Note: the PDK is modified. The flow below ran on IHP SG13G2 with a modified .lib file, in which the cells' delays, pin capacitances and power were randomly rescaled. The results are therefore not those of the original IHP SG13G2. The other PDK files (.lef, .gds, wire RC) are unchanged.

==> src/rtl/generic_dsp_casc_param.sv <==
// generic_dsp_casc_param
// Parametrised DSP48-style multiply-accumulate slice for a FIOS Montgomery
// column. The A operand can be taken from the upstream slice (ACIN_i), and the
// P register can be fed back or taken from the upstream slice (PCIN_i). Either
// of these can also be logically shifted right by one limb, so carries ripple
// down a column through PCOUT_o -> PCIN_i without going through fabric.
module generic_dsp_casc_param #(
  parameter int WIDTH    = 17,
  parameter int ABREG    = 1,
  parameter int MREG     = 1,
  parameter int CREG     = 1,
  parameter int ACASCREG = 1
) (
  input  logic               clock_i,
  input  logic               reset_n_i,
  input  logic               CREG_en_i,
  input  logic               A_SEL_i,
  input  logic [8:0]         OPMODE_i,
  input  logic [WIDTH-1:0]   A_i,
  input  logic [WIDTH-1:0]   B_i,
  input  logic [47:0]        C_i,
  input  logic [WIDTH-1:0]   ACIN_i,
  input  logic [47:0]        PCIN_i,
  output logic [WIDTH-1:0]   ACOUT_o,
  output logic [47:0]        PCOUT_o,
  output logic [2*WIDTH-1:0] P_o
);

  localparam int PW = 2 * WIDTH;

  // Element k of each pipe is the operand after k register stages. Element 0
  // is the combinational selection, so ABREG and ACASCREG index the pipe directly.
  logic [WIDTH-1:0] a_pipe [0:ABREG];
  logic [WIDTH-1:0] b_pipe [0:ABREG];

  assign a_pipe[0] = A_SEL_i ? ACIN_i : A_i;
  assign b_pipe[0] = B_i;

  genvar gi;
  generate
    if (ABREG >= 1) begin : g_stage1
      logic [WIDTH-1:0] a1_reg;
      logic [WIDTH-1:0] acin1_reg;
      logic [WIDTH-1:0] b1_reg;
      logic             sel1_reg;

      // The first stage registers both A sources and the select, so the A mux works on registered values.
      always_ff @(posedge clock_i or negedge reset_n_i) begin
        if (!reset_n_i) begin
          a1_reg    <= '0;
          acin1_reg <= '0;
          b1_reg    <= '0;
          sel1_reg  <= 1'b0;
        end else begin
          a1_reg    <= A_i;
          acin1_reg <= ACIN_i;
          b1_reg    <= b_pipe[0];
          sel1_reg  <= A_SEL_i;
        end
      end

      assign a_pipe[1] = sel1_reg ? acin1_reg : a1_reg;
      assign b_pipe[1] = b1_reg;
    end

    for (gi = 2; gi <= ABREG; gi++) begin : g_stage_n
      logic [WIDTH-1:0] a_reg;
      logic [WIDTH-1:0] b_reg;

      // Later stages carry only the already-selected A operand.
      always_ff @(posedge clock_i or negedge reset_n_i) begin
        if (!reset_n_i) begin
          a_reg <= '0;
          b_reg <= '0;
        end else begin
          a_reg <= a_pipe[gi-1];
          b_reg <= b_pipe[gi-1];
        end
      end

      assign a_pipe[gi] = a_reg;
      assign b_pipe[gi] = b_reg;
    end
  endgenerate

  // Unsigned limb product. It is exactly 2*WIDTH bits wide, so it cannot overflow.
  logic [PW-1:0] m_comb;
  logic [PW-1:0] m_val;

  assign m_comb = PW'(a_pipe[ABREG]) * PW'(b_pipe[ABREG]);

  generate
    if (MREG == 1) begin : g_mreg
      logic [PW-1:0] m_reg;

      // Optional register after the multiplier.
      always_ff @(posedge clock_i or negedge reset_n_i) begin
        if (!reset_n_i) m_reg <= '0;
        else            m_reg <= m_comb;
      end

      assign m_val = m_reg;
    end else begin : g_mcomb
      assign m_val = m_comb;
    end
  endgenerate

  logic [47:0] c_val;

  generate
    if (CREG == 1) begin : g_creg
      logic [47:0] c_reg;

      // C loads only on enable. The adder therefore sees the old C in the same cycle as the load.
      always_ff @(posedge clock_i or negedge reset_n_i) begin
        if (!reset_n_i)     c_reg <= '0;
        else if (CREG_en_i) c_reg <= C_i;
      end

      assign c_val = c_reg;
    end else begin : g_ccomb
      assign c_val = C_i;
    end
  endgenerate

  logic [8:0]  opmode_reg;
  logic [47:0] p_reg;

  // OPMODE is registered once so that it lines up with the product it selects.
  always_ff @(posedge clock_i or negedge reset_n_i) begin
    if (!reset_n_i) opmode_reg <= '0;
    else            opmode_reg <= OPMODE_i;
  end

  logic [47:0] xy_mux;
  logic [47:0] z_mux;
  logic [47:0] w_mux;

  // Operand muxes. Any encoding that is not listed contributes zero rather than X.
  always_comb begin
    xy_mux = '0;
    z_mux  = '0;
    w_mux  = '0;
    if (opmode_reg[3:0] == 4'b0101) xy_mux = 48'(m_val);
    case (opmode_reg[6:4])
      3'b001:  z_mux = PCIN_i;
      3'b010:  z_mux = p_reg;
      3'b101:  z_mux = PCIN_i >> WIDTH;
      3'b110:  z_mux = p_reg >> WIDTH;
      default: z_mux = '0;
    endcase
    if (opmode_reg[8:7] == 2'b11) w_mux = c_val;
  end

  // The 48-bit accumulator wraps modulo 2^48. There is no saturation and no carry-out.
  always_ff @(posedge clock_i or negedge reset_n_i) begin
    if (!reset_n_i) p_reg <= '0;
    else            p_reg <= xy_mux + z_mux + w_mux;
  end

  // Gate on reset so that ACOUT_o reads zero during reset even when it is combinational (ACASCREG=0).
  assign ACOUT_o = reset_n_i ? a_pipe[ACASCREG] : '0;
  assign PCOUT_o = p_reg;
  assign P_o     = p_reg[PW-1:0];

endmodule

==> config.mk <==
export PLATFORM = ihp-sg13g2
export DESIGN_NAME = generic_dsp_casc_param
export DESIGN_NICKNAME = d
export VERILOG_FILES = /design/src/rtl/generic_dsp_casc_param.sv
export SDC_FILE = /design/constraint.sdc
export NUM_CORES = 1
export LEC_CHECK = 0
export ABC_CLOCK_PERIOD_IN_PS = 7300
export BUFFER_PORTS_ARGS = -buffer_cell sg13g2_buf_2
export CORE_AREA = 30 30 322 325
export CTS_BUF_LIST = sg13g2_buf_8
export CTS_CLUSTER_DIAMETER = 40
export CTS_CLUSTER_SIZE = 8
export DETAILED_ROUTE_END_ITERATION = 16
export DIE_AREA = 0 0 352 355
export LIB_FILES = /design/modified/sg13g2_stdcell_typ_1p20V_25C.lib
export PLACE_DENSITY = 0.78
export SETUP_SLACK_MARGIN = 0.15
export SKIP_CTS_REPAIR_TIMING = 1
export SYNTH_ARGS = -nofsm -noshare
export SYNTH_HDL_FRONTEND = slang
export SYNTH_SLANG_ARGS = --single-unit
==> constraint.sdc <==
create_clock -name clock_i -period 7.3 [get_ports clock_i]
set_clock_uncertainty 0.2 [all_clocks]
set_input_delay 1.46 -clock clock_i [delete_from_list [all_inputs] [get_ports clock_i]]
set_output_delay 1.46 -clock clock_i [all_outputs]
set_load 0.02 [all_outputs]
==> ihp-sg13g2_excerpts/config.mk <==
# Some lines of ihp-sg13g2/config.mk
# A value set with ?= is a default, which the design's own settings replace.
export DONT_USE_CELLS += \
sg13g2_lgcp_1 \
sg13g2_sighold \
sg13g2_slgcp_1 \
sg13g2_dfrbp_2
export CORE_MARGIN ?= 17.5
export PLACE_DENSITY ?= 0.65
export MIN_ROUTING_LAYER    ?= Metal2
export MAX_ROUTING_LAYER    ?= Metal5
==> ihp-sg13g2_excerpts/tech.lef <==
# Some lines of ihp-sg13g2/lef/sg13g2_tech.lef
LAYER Metal1
  TYPE ROUTING ;
  DIRECTION HORIZONTAL ;
  PITCH 0.42 ;
  WIDTH 0.16 ;
END Metal1
LAYER Metal2
  TYPE ROUTING ;
  DIRECTION VERTICAL ;
  PITCH 0.48 ;
  WIDTH 0.20 ;
END Metal2
LAYER Metal3
  TYPE ROUTING ;
  DIRECTION HORIZONTAL ;
  PITCH 0.42 ;
  WIDTH 0.20 ;
END Metal3
LAYER Metal4
  TYPE ROUTING ;
  DIRECTION VERTICAL ;
  PITCH 0.48 ;
  WIDTH 0.20 ;
END Metal4
LAYER Metal5
  TYPE ROUTING ;
  DIRECTION HORIZONTAL ;
  PITCH 0.42 ;
  WIDTH 0.20 ;
END Metal5
# Some lines of ihp-sg13g2/lef/sg13g2_stdcell.lef
SITE CoreSite
  CLASS CORE ;
  SIZE 0.48 BY 3.78 ;
END CoreSite
==> ihp-sg13g2_excerpts/setRC.tcl <==
# Some lines of ihp-sg13g2/setRC.tcl
# kohm/um and pF/um, for estimates until the routed wires are extracted.
set_layer_rc -layer Metal2 -resistance 2.53519E-03 -capacitance 1.69121E-04
set_layer_rc -layer Metal3 -resistance 1.54329E-03 -capacitance 1.82832E-04
set_layer_rc -layer Metal4 -resistance 6.31424E-04 -capacitance 1.66454E-04
set_layer_rc -layer Metal5 -resistance 6.84051E-04 -capacitance 8.57431E-05
set_wire_rc -signal -resistance 2.07259E-03 -capacitance 1.73072E-04
set_wire_rc -clock -resistance 2.48603E-03 -capacitance 1.44812E-04
==> ihp-sg13g2_excerpts/modified/cells.lib <==
/* modified .lib (not the original values) */
/* Excerpt of the modified library that the flow read. It holds, for a selection of cell families,
   the type with the most instances after synthesis. It also covers part of the worst setup path
   after synthesis. Some of that path's arcs have their delay table, with only the index points near
   the path's slews and loads. Where several tables fit an arc's edges, the slowest sets its delay;
   tables that set no delay on this path are left out. The other tables are samples, cut to their
   first index points. Everything else is left out. */
/* /design/modified/sg13g2_stdcell_typ_1p20V_25C.lib (modified) */
library (sg13g2_stdcell_typ_1p20V_25C) {
  delay_model : table_lookup;
  capacitive_load_unit (1,pf);
  leakage_power_unit : "1pW";
  time_unit : "1ns";
  voltage_unit : "1V";
  nom_voltage : 1.2;
  power_lut_template (POWER_7x7ds1) {
    variable_1 : input_transition_time;
    variable_2 : total_output_net_capacitance;
  }
  lu_table_template (TIMING_DELAY_7x7ds1) {
    variable_1 : input_net_transition;
    variable_2 : total_output_net_capacitance;
  }
  power_lut_template (passive_POWER_7x1ds1) {
    variable_1 : input_transition_time;
  }
  cell (sg13g2_a21oi_1) {
    area : 9.072;
    cell_leakage_power : 59.528;
    pin (Y) {
      direction : "output";
      function : "!((A1*A2)+B1)";
    }
    pin (A1) {
      direction : "input";
      capacitance : 0.0030742;
    }
    pin (A2) {
      direction : "input";
      capacitance : 0.00311048;
    }
    pin (B1) {
      direction : "input";
      capacitance : 0.00293586;
    }
  }
  cell (sg13g2_a221oi_1) {
    area : 14.5152;
    pin (Y) {
      direction : "output";
      function : "!((A1*A2)+(B1*B2)+C1)";
      timing () {
        related_pin : "C1";
        timing_sense : negative_unate;
        timing_type : combinational;
        when : "(A1 * !A2 * !B1 * !B2)";
        cell_fall (TIMING_DELAY_7x7ds1) {
          index_1 ("0.0966, 0.174, 0.3294");
          index_2 ("0.001, 0.0234");
          values ( \
            "0.0753567, 0.184776", \
            "0.0957759, 0.237411", \
            "0.122442, 0.316809" \
          );
        }
      }
    }
    pin (A1) {
      direction : "input";
      capacitance : 0.00302588;
    }
    pin (A2) {
      direction : "input";
      capacitance : 0.00306252;
    }
    pin (B1) {
      direction : "input";
      capacitance : 0.00298302;
    }
    pin (B2) {
      direction : "input";
      capacitance : 0.003081;
    }
    pin (C1) {
      direction : "input";
      capacitance : 0.00291302;
    }
  }
  cell (sg13g2_and2_1) {
    area : 9.072;
    cell_leakage_power : 52.2918;
    pin (X) {
      direction : "output";
      function : "(A*B)";
      timing () {
        related_pin : "B";
        timing_sense : positive_unate;
        timing_type : combinational;
        cell_rise (TIMING_DELAY_7x7ds1) {
          index_1 ("0.0186, 0.0966, 0.174");
          index_2 ("0.001, 0.0234");
          values ( \
            "0.0800768, 0.157869", \
            "0.115014, 0.193698", \
            "0.138832, 0.21887" \
          );
        }
      }
    }
    pin (A) {
      direction : "input";
      capacitance : 0.0021866;
    }
    pin (B) {
      direction : "input";
      capacitance : 0.00218106;
    }
  }
  cell (sg13g2_buf_1) {
    area : 7.2576;
    cell_leakage_power : 48.5395;
    pin (X) {
      direction : "output";
      function : "A";
      timing () {
        related_pin : "A";
        timing_sense : positive_unate;
        timing_type : combinational;
        cell_rise (TIMING_DELAY_7x7ds1) {
          index_1 ("0.0186, 0.0966, 0.174");
          index_2 ("0.001, 0.0234");
          values ( \
            "0.0825035, 0.191423", \
            "0.137737, 0.247718", \
            "0.172288, 0.283493" \
          );
        }
      }
    }
    pin (A) {
      direction : "input";
      capacitance : 0.00208232;
    }
  }
  cell (sg13g2_dfrbpq_1) {
    area : 48.9888;
    cell_leakage_power : 372.677;
    pin (Q) {
      direction : "output";
      function : "IQ";
      timing () {
        related_pin : "CLK";
        timing_sense : non_unate;
        timing_type : rising_edge;
        cell_rise (TIMING_DELAY_7x7ds1) {
          index_1 ("0.0186, 0.0966, 0.174");
          index_2 ("0.001, 0.0234, 0.039");
          values ( \
            "0.204769, 0.290238, 0.346982", \
            "0.253987, 0.34021, 0.397106", \
            "0.287613, 0.373677, 0.430559" \
          );
        }
      }
    }
    pin (CLK) {
      direction : "input";
      capacitance : 0.0025758;
      internal_power () {
        rise_power (passive_POWER_7x1ds1) {
          index_1 ("0.0186, 0.0966, 0.174");
          values ( \
            "0.0055234, 0.00533025, 0.00534345" \
          );
        }
      }
    }
    pin (D) {
      direction : "input";
      capacitance : 0.00132025;
    }
    pin (RESET_B) {
      direction : "input";
      capacitance : 0.00473059;
    }
    ff (IQ,IQN) {
      clear : "RESET_B'";
      clocked_on : "CLK";
      next_state : "D";
    }
  }
  cell (sg13g2_inv_1) {
    area : 5.4432;
    cell_leakage_power : 32.7617;
    pin (Y) {
      direction : "output";
      function : "!(A)";
      timing () {
        related_pin : "A";
        timing_sense : negative_unate;
        timing_type : combinational;
        cell_rise (TIMING_DELAY_7x7ds1) {
          index_1 ("0.0186, 0.0966, 0.174");
          index_2 ("0.001, 0.0234");
          values ( \
            "0.0246776, 0.101876", \
            "0.0478001, 0.152855", \
            "0.0593512, 0.193236" \
          );
        }
      }
    }
    pin (A) {
      direction : "input";
      capacitance : 0.00237998;
    }
  }
  cell (sg13g2_mux2_1) {
    area : 18.144;
    cell_leakage_power : 162.584;
    pin (X) {
      direction : "output";
      function : "(!S*A0)+(S*A1)";
      timing () {
        related_pin : "A0";
        timing_sense : positive_unate;
        timing_type : combinational;
        cell_rise (TIMING_DELAY_7x7ds1) {
          index_1 ("0.0186, 0.0966, 0.174");
          index_2 ("0.001, 0.0234");
          values ( \
            "0.118199, 0.223855", \
            "0.171331, 0.277485", \
            "0.207488, 0.314977" \
          );
        }
      }
    }
    pin (A0) {
      direction : "input";
      capacitance : 0.00300299;
    }
    pin (A1) {
      direction : "input";
      capacitance : 0.00311538;
    }
    pin (S) {
      direction : "input";
      capacitance : 0.00545433;
    }
  }
  cell (sg13g2_nand2_1) {
    area : 7.2576;
    cell_leakage_power : 30.0609;
    pin (Y) {
      direction : "output";
      function : "!(A*B)";
      timing () {
        related_pin : "A";
        timing_sense : negative_unate;
        timing_type : combinational;
        cell_rise (TIMING_DELAY_7x7ds1) {
          index_1 ("0.0186, 0.0966, 0.174");
          index_2 ("0.001, 0.0234");
          values ( \
            "0.0272616, 0.104232", \
            "0.0524467, 0.155416", \
            "0.0650152, 0.19597" \
          );
        }
      }
      internal_power () {
        related_pin : "B";
        rise_power (POWER_7x7ds1) {
          index_1 ("0.0186, 0.0966");
          index_2 ("0.001, 0.0234");
          values ( \
            "0.00145779, 0.00156805", \
            "0.00134379, 0.00146632" \
          );
        }
      }
    }
    pin (A) {
      direction : "input";
      capacitance : 0.00242418;
    }
    pin (B) {
      direction : "input";
      capacitance : 0.00250162;
    }
  }
  cell (sg13g2_nor2_1) {
    area : 7.2576;
    cell_leakage_power : 34.8279;
    pin (Y) {
      direction : "output";
      function : "!(A+B)";
      timing () {
        related_pin : "A";
        timing_sense : negative_unate;
        timing_type : combinational;
        cell_fall (TIMING_DELAY_7x7ds1) {
          index_1 ("0.0186, 0.0966, 0.174");
          index_2 ("0.001, 0.0234");
          values ( \
            "0.0291705, 0.088925", \
            "0.0596666, 0.142967", \
            "0.077155, 0.184028" \
          );
        }
      }
    }
    pin (A) {
      direction : "input";
      capacitance : 0.00325353;
    }
    pin (B) {
      direction : "input";
      capacitance : 0.00312339;
    }
  }
  cell (sg13g2_o21ai_1) {
    area : 9.072;
    cell_leakage_power : 84.8488;
    pin (Y) {
      direction : "output";
      function : "!((A1+A2)*B1)";
      timing () {
        related_pin : "A2";
        timing_sense : negative_unate;
        timing_type : combinational;
        cell_rise (TIMING_DELAY_7x7ds1) {
          index_1 ("0.0186, 0.0966");
          index_2 ("0.001, 0.0234");
          values ( \
            "0.0637473, 0.235837", \
            "0.0958082, 0.274671" \
          );
        }
      }
    }
    pin (A1) {
      direction : "input";
      capacitance : 0.00310183;
    }
    pin (A2) {
      direction : "input";
      capacitance : 0.00307335;
    }
    pin (B1) {
      direction : "input";
      capacitance : 0.00295286;
    }
  }
  cell (sg13g2_or2_1) {
    area : 9.072;
    cell_leakage_power : 42.5112;
    pin (X) {
      direction : "output";
      function : "(A+B)";
    }
    pin (A) {
      direction : "input";
      capacitance : 0.00192563;
    }
    pin (B) {
      direction : "input";
      capacitance : 0.00179175;
    }
  }
  cell (sg13g2_or3_1) {
    area : 12.7008;
    pin (X) {
      direction : "output";
      function : "(A+B+C)";
      timing () {
        related_pin : "C";
        timing_sense : positive_unate;
        timing_type : combinational;
        cell_fall (TIMING_DELAY_7x7ds1) {
          index_1 ("0.0186, 0.0966");
          index_2 ("0.001, 0.0234, 0.039");
          values ( \
            "0.109261, 0.181739, 0.218995", \
            "0.137066, 0.210176, 0.247138" \
          );
        }
      }
    }
    pin (A) {
      direction : "input";
      capacitance : 0.0020235;
    }
    pin (B) {
      direction : "input";
      capacitance : 0.00197155;
    }
    pin (C) {
      direction : "input";
      capacitance : 0.0018744;
    }
  }
  cell (sg13g2_xnor2_1) {
    area : 14.5152;
    cell_leakage_power : 72.0638;
    pin (Y) {
      direction : "output";
      function : "!(A^B)";
      timing () {
        related_pin : "B";
        timing_sense : positive_unate;
        timing_type : combinational;
        when : "A";
        cell_fall (TIMING_DELAY_7x7ds1) {
          index_1 ("0.0186, 0.0966");
          index_2 ("0.001, 0.0234");
          values ( \
            "0.0755369, 0.17135", \
            "0.109156, 0.207502" \
          );
        }
      }
      internal_power () {
        related_pin : "B";
        rise_power (POWER_7x7ds1) {
          index_1 ("0.0186, 0.0966");
          index_2 ("0.001, 0.0234, 0.039");
          values ( \
            "0.00485234, 0.00483218, 0.00472209", \
            "0.00464666, 0.00474282, 0.00471945" \
          );
        }
      }
    }
    pin (A) {
      direction : "input";
      capacitance : 0.00421634;
    }
    pin (B) {
      direction : "input";
      capacitance : 0.00381623;
    }
  }
}
The following results are with the modified .lib, not the original.
* Cells and area after synthesis, for the excerpt's cell types *
instances and area
  library cell      count  area of all instances (um^2)
  nand2_1           538    3904.6
  xnor2_1           422    6125.4
  o21ai_1           325    2948.4
  buf_1             292    2119.2
  nor2_1            246    1785.4
  a21oi_1           235    2131.9
  dfrbpq_1          191    9356.9
  and2_1            147    1333.6
  mux2_1            114    2068.4
  a221oi_1          109    1582.2
  inv_1             96     522.5
  or2_1             65     589.7
  or3_1             42     533.4
  other types (27)  992    11540.4
  all cells         3814   46542.0

* Cell delays on the worst setup path before layout *
Ideal clock, no wire load.

launch
  path type = in2reg
  arrival at the input port = 1.4600 ns

arc by arc
  library cell    pins     edges         slew at the input (ns)  load capacitance (pF)  arc delay (ns)  output arrival (ns)
  a221oi_1        A1 to Y  fall to rise  0.0000                  0.0060                 0.2170          1.6770
  a221oi_1        C1 to Y  rise to fall  0.2218                  0.0024                 0.1136          1.7906
  buf_2           A to X   fall to fall  0.1137                  0.0121                 0.1958          1.9864
  o21ai_1         A2 to Y  fall to rise  0.0578                  0.0096                 0.1468          2.1332
  a221oi_1        B2 to Y  rise to fall  0.1450                  0.0018                 0.1450          2.2783
  or3_1           C to X   fall to fall  0.0959                  0.0021                 0.1403          2.4186
  buf_1           A to X   fall to fall  0.0311                  0.0074                 0.1223          2.5409
  a21oi_1         A1 to Y  fall to rise  0.0552                  0.0140                 0.2056          2.7465
  o21ai_1         A2 to Y  rise to fall  0.2152                  0.0021                 0.0931          2.8396
  buf_1           A to X   fall to fall  0.0523                  0.0165                 0.1750          3.0145
  a221oi_1        A1 to Y  fall to rise  0.0997                  0.0051                 0.2593          3.2738
  o21ai_1         A2 to Y  rise to fall  0.2025                  0.0054                 0.1124          3.3862
  [6 not listed]  n/a      n/a           n/a                     n/a                    n/a             n/a
  a22oi_1         B2 to Y  fall to rise  0.1326                  0.0075                 0.1916          4.7910
  a22oi_1         A1 to Y  rise to fall  0.1646                  0.0024                 0.1520          4.9430
  buf_2           A to X   fall to fall  0.0994                  0.0178                 0.2013          5.1443
  nand2_1         A to Y   fall to rise  0.0700                  0.0044                 0.0582          5.2025
  and2_1          B to X   rise to rise  0.0462                  0.0021                 0.0963          5.2988
  buf_1           A to X   rise to rise  0.0272                  0.0132                 0.1482          5.4470
  nor2_1          A to Y   rise to fall  0.1054                  0.0029                 0.0690          5.5159
  o21ai_1         A2 to Y  fall to rise  0.0427                  0.0030                 0.0896          5.6055
  a21oi_1         A1 to Y  rise to fall  0.0769                  0.0029                 0.1050          5.7104
  a21oi_1         B1 to Y  fall to rise  0.0888                  0.0071                 0.1607          5.8711
  o21ai_1         A1 to Y  rise to fall  0.1421                  0.0038                 0.1056          5.9767
  xnor2_1         B to Y   fall to fall  0.0609                  0.0013                 0.0952          6.0719

end of the path
  data arrival time = 6.0719 ns
  required time = 6.9383 ns
  setup slack = 0.8664 ns

The following results are with the modified .lib, not the original.
==> impl_metrics.env <==
export IMPL_outcome="complete, but fails checks"
export IMPL_violations="max-fanout violations"
export IMPL_grt_pass1_vias=24460
export IMPL_ir_drop_mv=5.60
export IMPL_ys_warn_count=1
export IMPL_fin_nets=4081
export IMPL_grt_overflow=0
export IMPL_area_growth_pct=2.33
export IMPL_cts_buffers=49
export IMPL_syn_avg_cell_area_um2=12.2
export IMPL_grt_max_degree=17
export IMPL_clock_latency_ns=0.62
export IMPL_die_h_um=355
export IMPL_synth_top_area_share_pct=20.1
export IMPL_wire_per_inst_um=26.7
export IMPL_nWellTaps=0
export IMPL_grt_first_pass_wirelength_um=158000
export IMPL_drt_vias_per_instance=6.53
export IMPL_drv_fanout=1
export IMPL_clock_sinks=191
export IMPL_crit_arrival_ns=6.89
export IMPL_finalHoldViolations=0
export IMPL_grt_util_all_layers_pct=10.6
export IMPL_path_max_fanout=7
export IMPL_cts_tree="built"
export IMPL_htree_levels=5
export IMPL_cpPeakStageDelay_ns=0.32
export IMPL_yosys_top_cells_area="dfrbpq_1 (20%), xnor2_1 (13%), nand2_1 (8.4%)"
export IMPL_die_x_um=352
export IMPL_clkSlewWorstSetupHoldPaths_ns=0.05
export IMPL_globalplace_congestion=0.611
export IMPL_finalSetupViolCount=0
export IMPL_drc_errors=0
export IMPL_drv_slew=0
export IMPL_detail_route_antenna_nets=0
export IMPL_antenna_found_initial=0
export IMPL_synth_flop_cell="dfrbpq_1"
export IMPL_cts_buffer_depth=3
export IMPL_timing_final_crit_share_pct=91.2
export IMPL_synth_seq_cells=191
export IMPL_die_area_mm2=0.125
export IMPL_vias=25610
export IMPL_synth_largest_area_cell="dfrbpq_1"
export IMPL_first_pass_iters=5
export IMPL_seq_area_frac_synth_pct=20.1
export IMPL_finalSetupTns_ns=0
export IMPL_synth_nets=3974
export IMPL_antenna_cells=0
export IMPL_drv_cap=0
export IMPL_power_uw=5110
export IMPL_worst_pin_slew_ns=0.612
export IMPL_end_kind="flip-flop"
export IMPL_period_needed_ns=6.66
export IMPL_synthCells=3814
export IMPL_worstSetupStartpointType="flip-flop"
export IMPL_initial_core_util_pct=54.9
export IMPL_critPathTopFamily="compound AO/OA/AOI/OAI gates"
export IMPL_nFillCells=4903
export IMPL_rsz0062_at_grt="yes"
export IMPL_max_freq_mhz=150
export IMPL_slowest_stage="nand4_1"
export IMPL_layout_drive_gt1_share_pct=9.29
export IMPL_setup_worst_path_class="reg2reg"
export IMPL_portBuffers=258
export IMPL_core_mm2=0.0848
export IMPL_worstPathRequired_ns=7.53
export IMPL_yosysUniqueCellTypes=40
export IMPL_cp_common_cell="o21ai_1"
export IMPL_powerDensity_mw_per_mm2=107
export IMPL_root_buffer="buf_8"
export IMPL_syn_area_mm2=0.0465
export IMPL_cp_num_buf_inv=5
export IMPL_row_count=77
export IMPL_relSlewSlack_pct=75.6
export IMPL_routed_wl_um=105000
export IMPL_io_pins=259
export IMPL_hold_path_class="reg2reg"
export IMPL_timing_hold_ws_ns=0.252
export IMPL_drtIter0Drc=1718
export IMPL_power_leakage_uw=1.35
export IMPL_dp_hpwl_um=87200
[area by class of cell]
| cell class | count | area (um^2) | area share [%] |
|---|---|---|---|
| Multi-Input combinational cell | 3037 | 32100 | 67.3 |
| Clock buffer | 49 | 1160 | 2.43 |
| Timing Repair Buffer | 545 | 4520 | 9.48 |
| Sequential cell | 191 | 9360 | 19.6 |
| Clock inverter | 1 | 5.44 | 0.0114 |
| Inverter | 97 | 530 | 1.11 |
[per-layer routing]
| metal | up-vias | GRT usage [%] | routed length [um] |
|---|---|---|---|
| Metal1 | 13100 | - | - |
| Metal2 | 11563 | 23.2 | 46700 |
| Metal3 | 902 | 19.1 | 52000 |
| Metal4 | 45 | 0.157 | 5650 |
| Metal5 | - | 0.0302 | 385 |
[cell usage in the layout (no fill, tap or decap), types with 65 or more instances in the layout]
master	instances
nand2_1	535
mux2_1	111
and2_1	147
buf_2	280
nand3_1	121
a22oi_1	122
nand2b_1	78
a21oi_1	231
o21ai_1	325
xnor2_1	422
buf_1	259
xor2_1	162
nor2_1	246
dfrbpq_1	190
inv_1	97
or2_1	65
a221oi_1	109
[where the power goes]
| part | internal [uW] | switching (uW) |
|---|---|---|
| sequential | 882 | 81.7 |
| clock | 413 | 301 |
| combinational | 1240 | 2190 |
[Yosys cell counts (19+ instances only)]
cell      instances
and2_1          147
a21o_1           60
dfrbpq_1        191
buf_8            22
o21ai_1         325
buf_4            51
xor2_1          162
and3_1           19
a221oi_1        109
nand4_1          61
buf_1           292
nor2_1          246
nor3_1           46
mux2_1          114
nor2b_1          53
xnor2_1         422
nand2_1         538
or2_1            65
or3_1            42
a22oi_1         122
a21oi_1         235
and4_1           24
inv_1            96
nand3_1         121
buf_2           120
nand2b_1         79
[worst register-to-register path: cells and delay by family, from the launching register on]
family	cells	stage delay (ns)
compound gates	13	2.58
simple gates	7	1.37
buf+inv	5	1.12
xor+xnor	4	0.61
flops	1	0.31
mux	1	0.31
[final timing paths]
| path | startpoint | end | depth (start not counted) | slack, ns |
|---|---|---|---|---|
| min in group asynchronous | reset_n_i | g_stage1.acin1_reg[11] | 2 | 1.27 |
| max in group asynchronous | reset_n_i | c_val[40] | 7 | 3.19 |
| max reg2reg | g_stage1.sel1_reg | g_mreg.m_reg[33] | 30 | 0.64 |
| min reg2reg | c_val[35] | c_val[35] | 1 | 0.25 |
| max | g_stage1.sel1_reg | g_mreg.m_reg[33] | 30 | 0.64 |
| min | c_val[35] | c_val[35] | 1 | 0.25 |
[through the flow]
stage          instances  util, %  setup slack [ns]  instance area, um^2
2_1_floorplan       3814        -             0.866                46500
3_3_place_gp        3847     54.4             0.290                46200
3_5_place_dp        3847     54.4             0.191                46200
4_1_cts             3897     55.8             0.318                47300
5_1_grt             3920     56.2           -0.0148                47600
6_report            3920     56.2             0.639                47600
[kinds of logic (layout without fill, tap and decap cells)]
logic type      after synthesis  count (layout)  synth area share [%]
flops                       191             191                  20.1
compound gates              854             854                  18.9
simple gates               1484            1484                  27.2
mux                         115             115                  4.49
xor+xnor                    584             584                  18.2
buf+inv                     586             692                  11.1
Note: power is estimated with default switching activity, not from simulation.
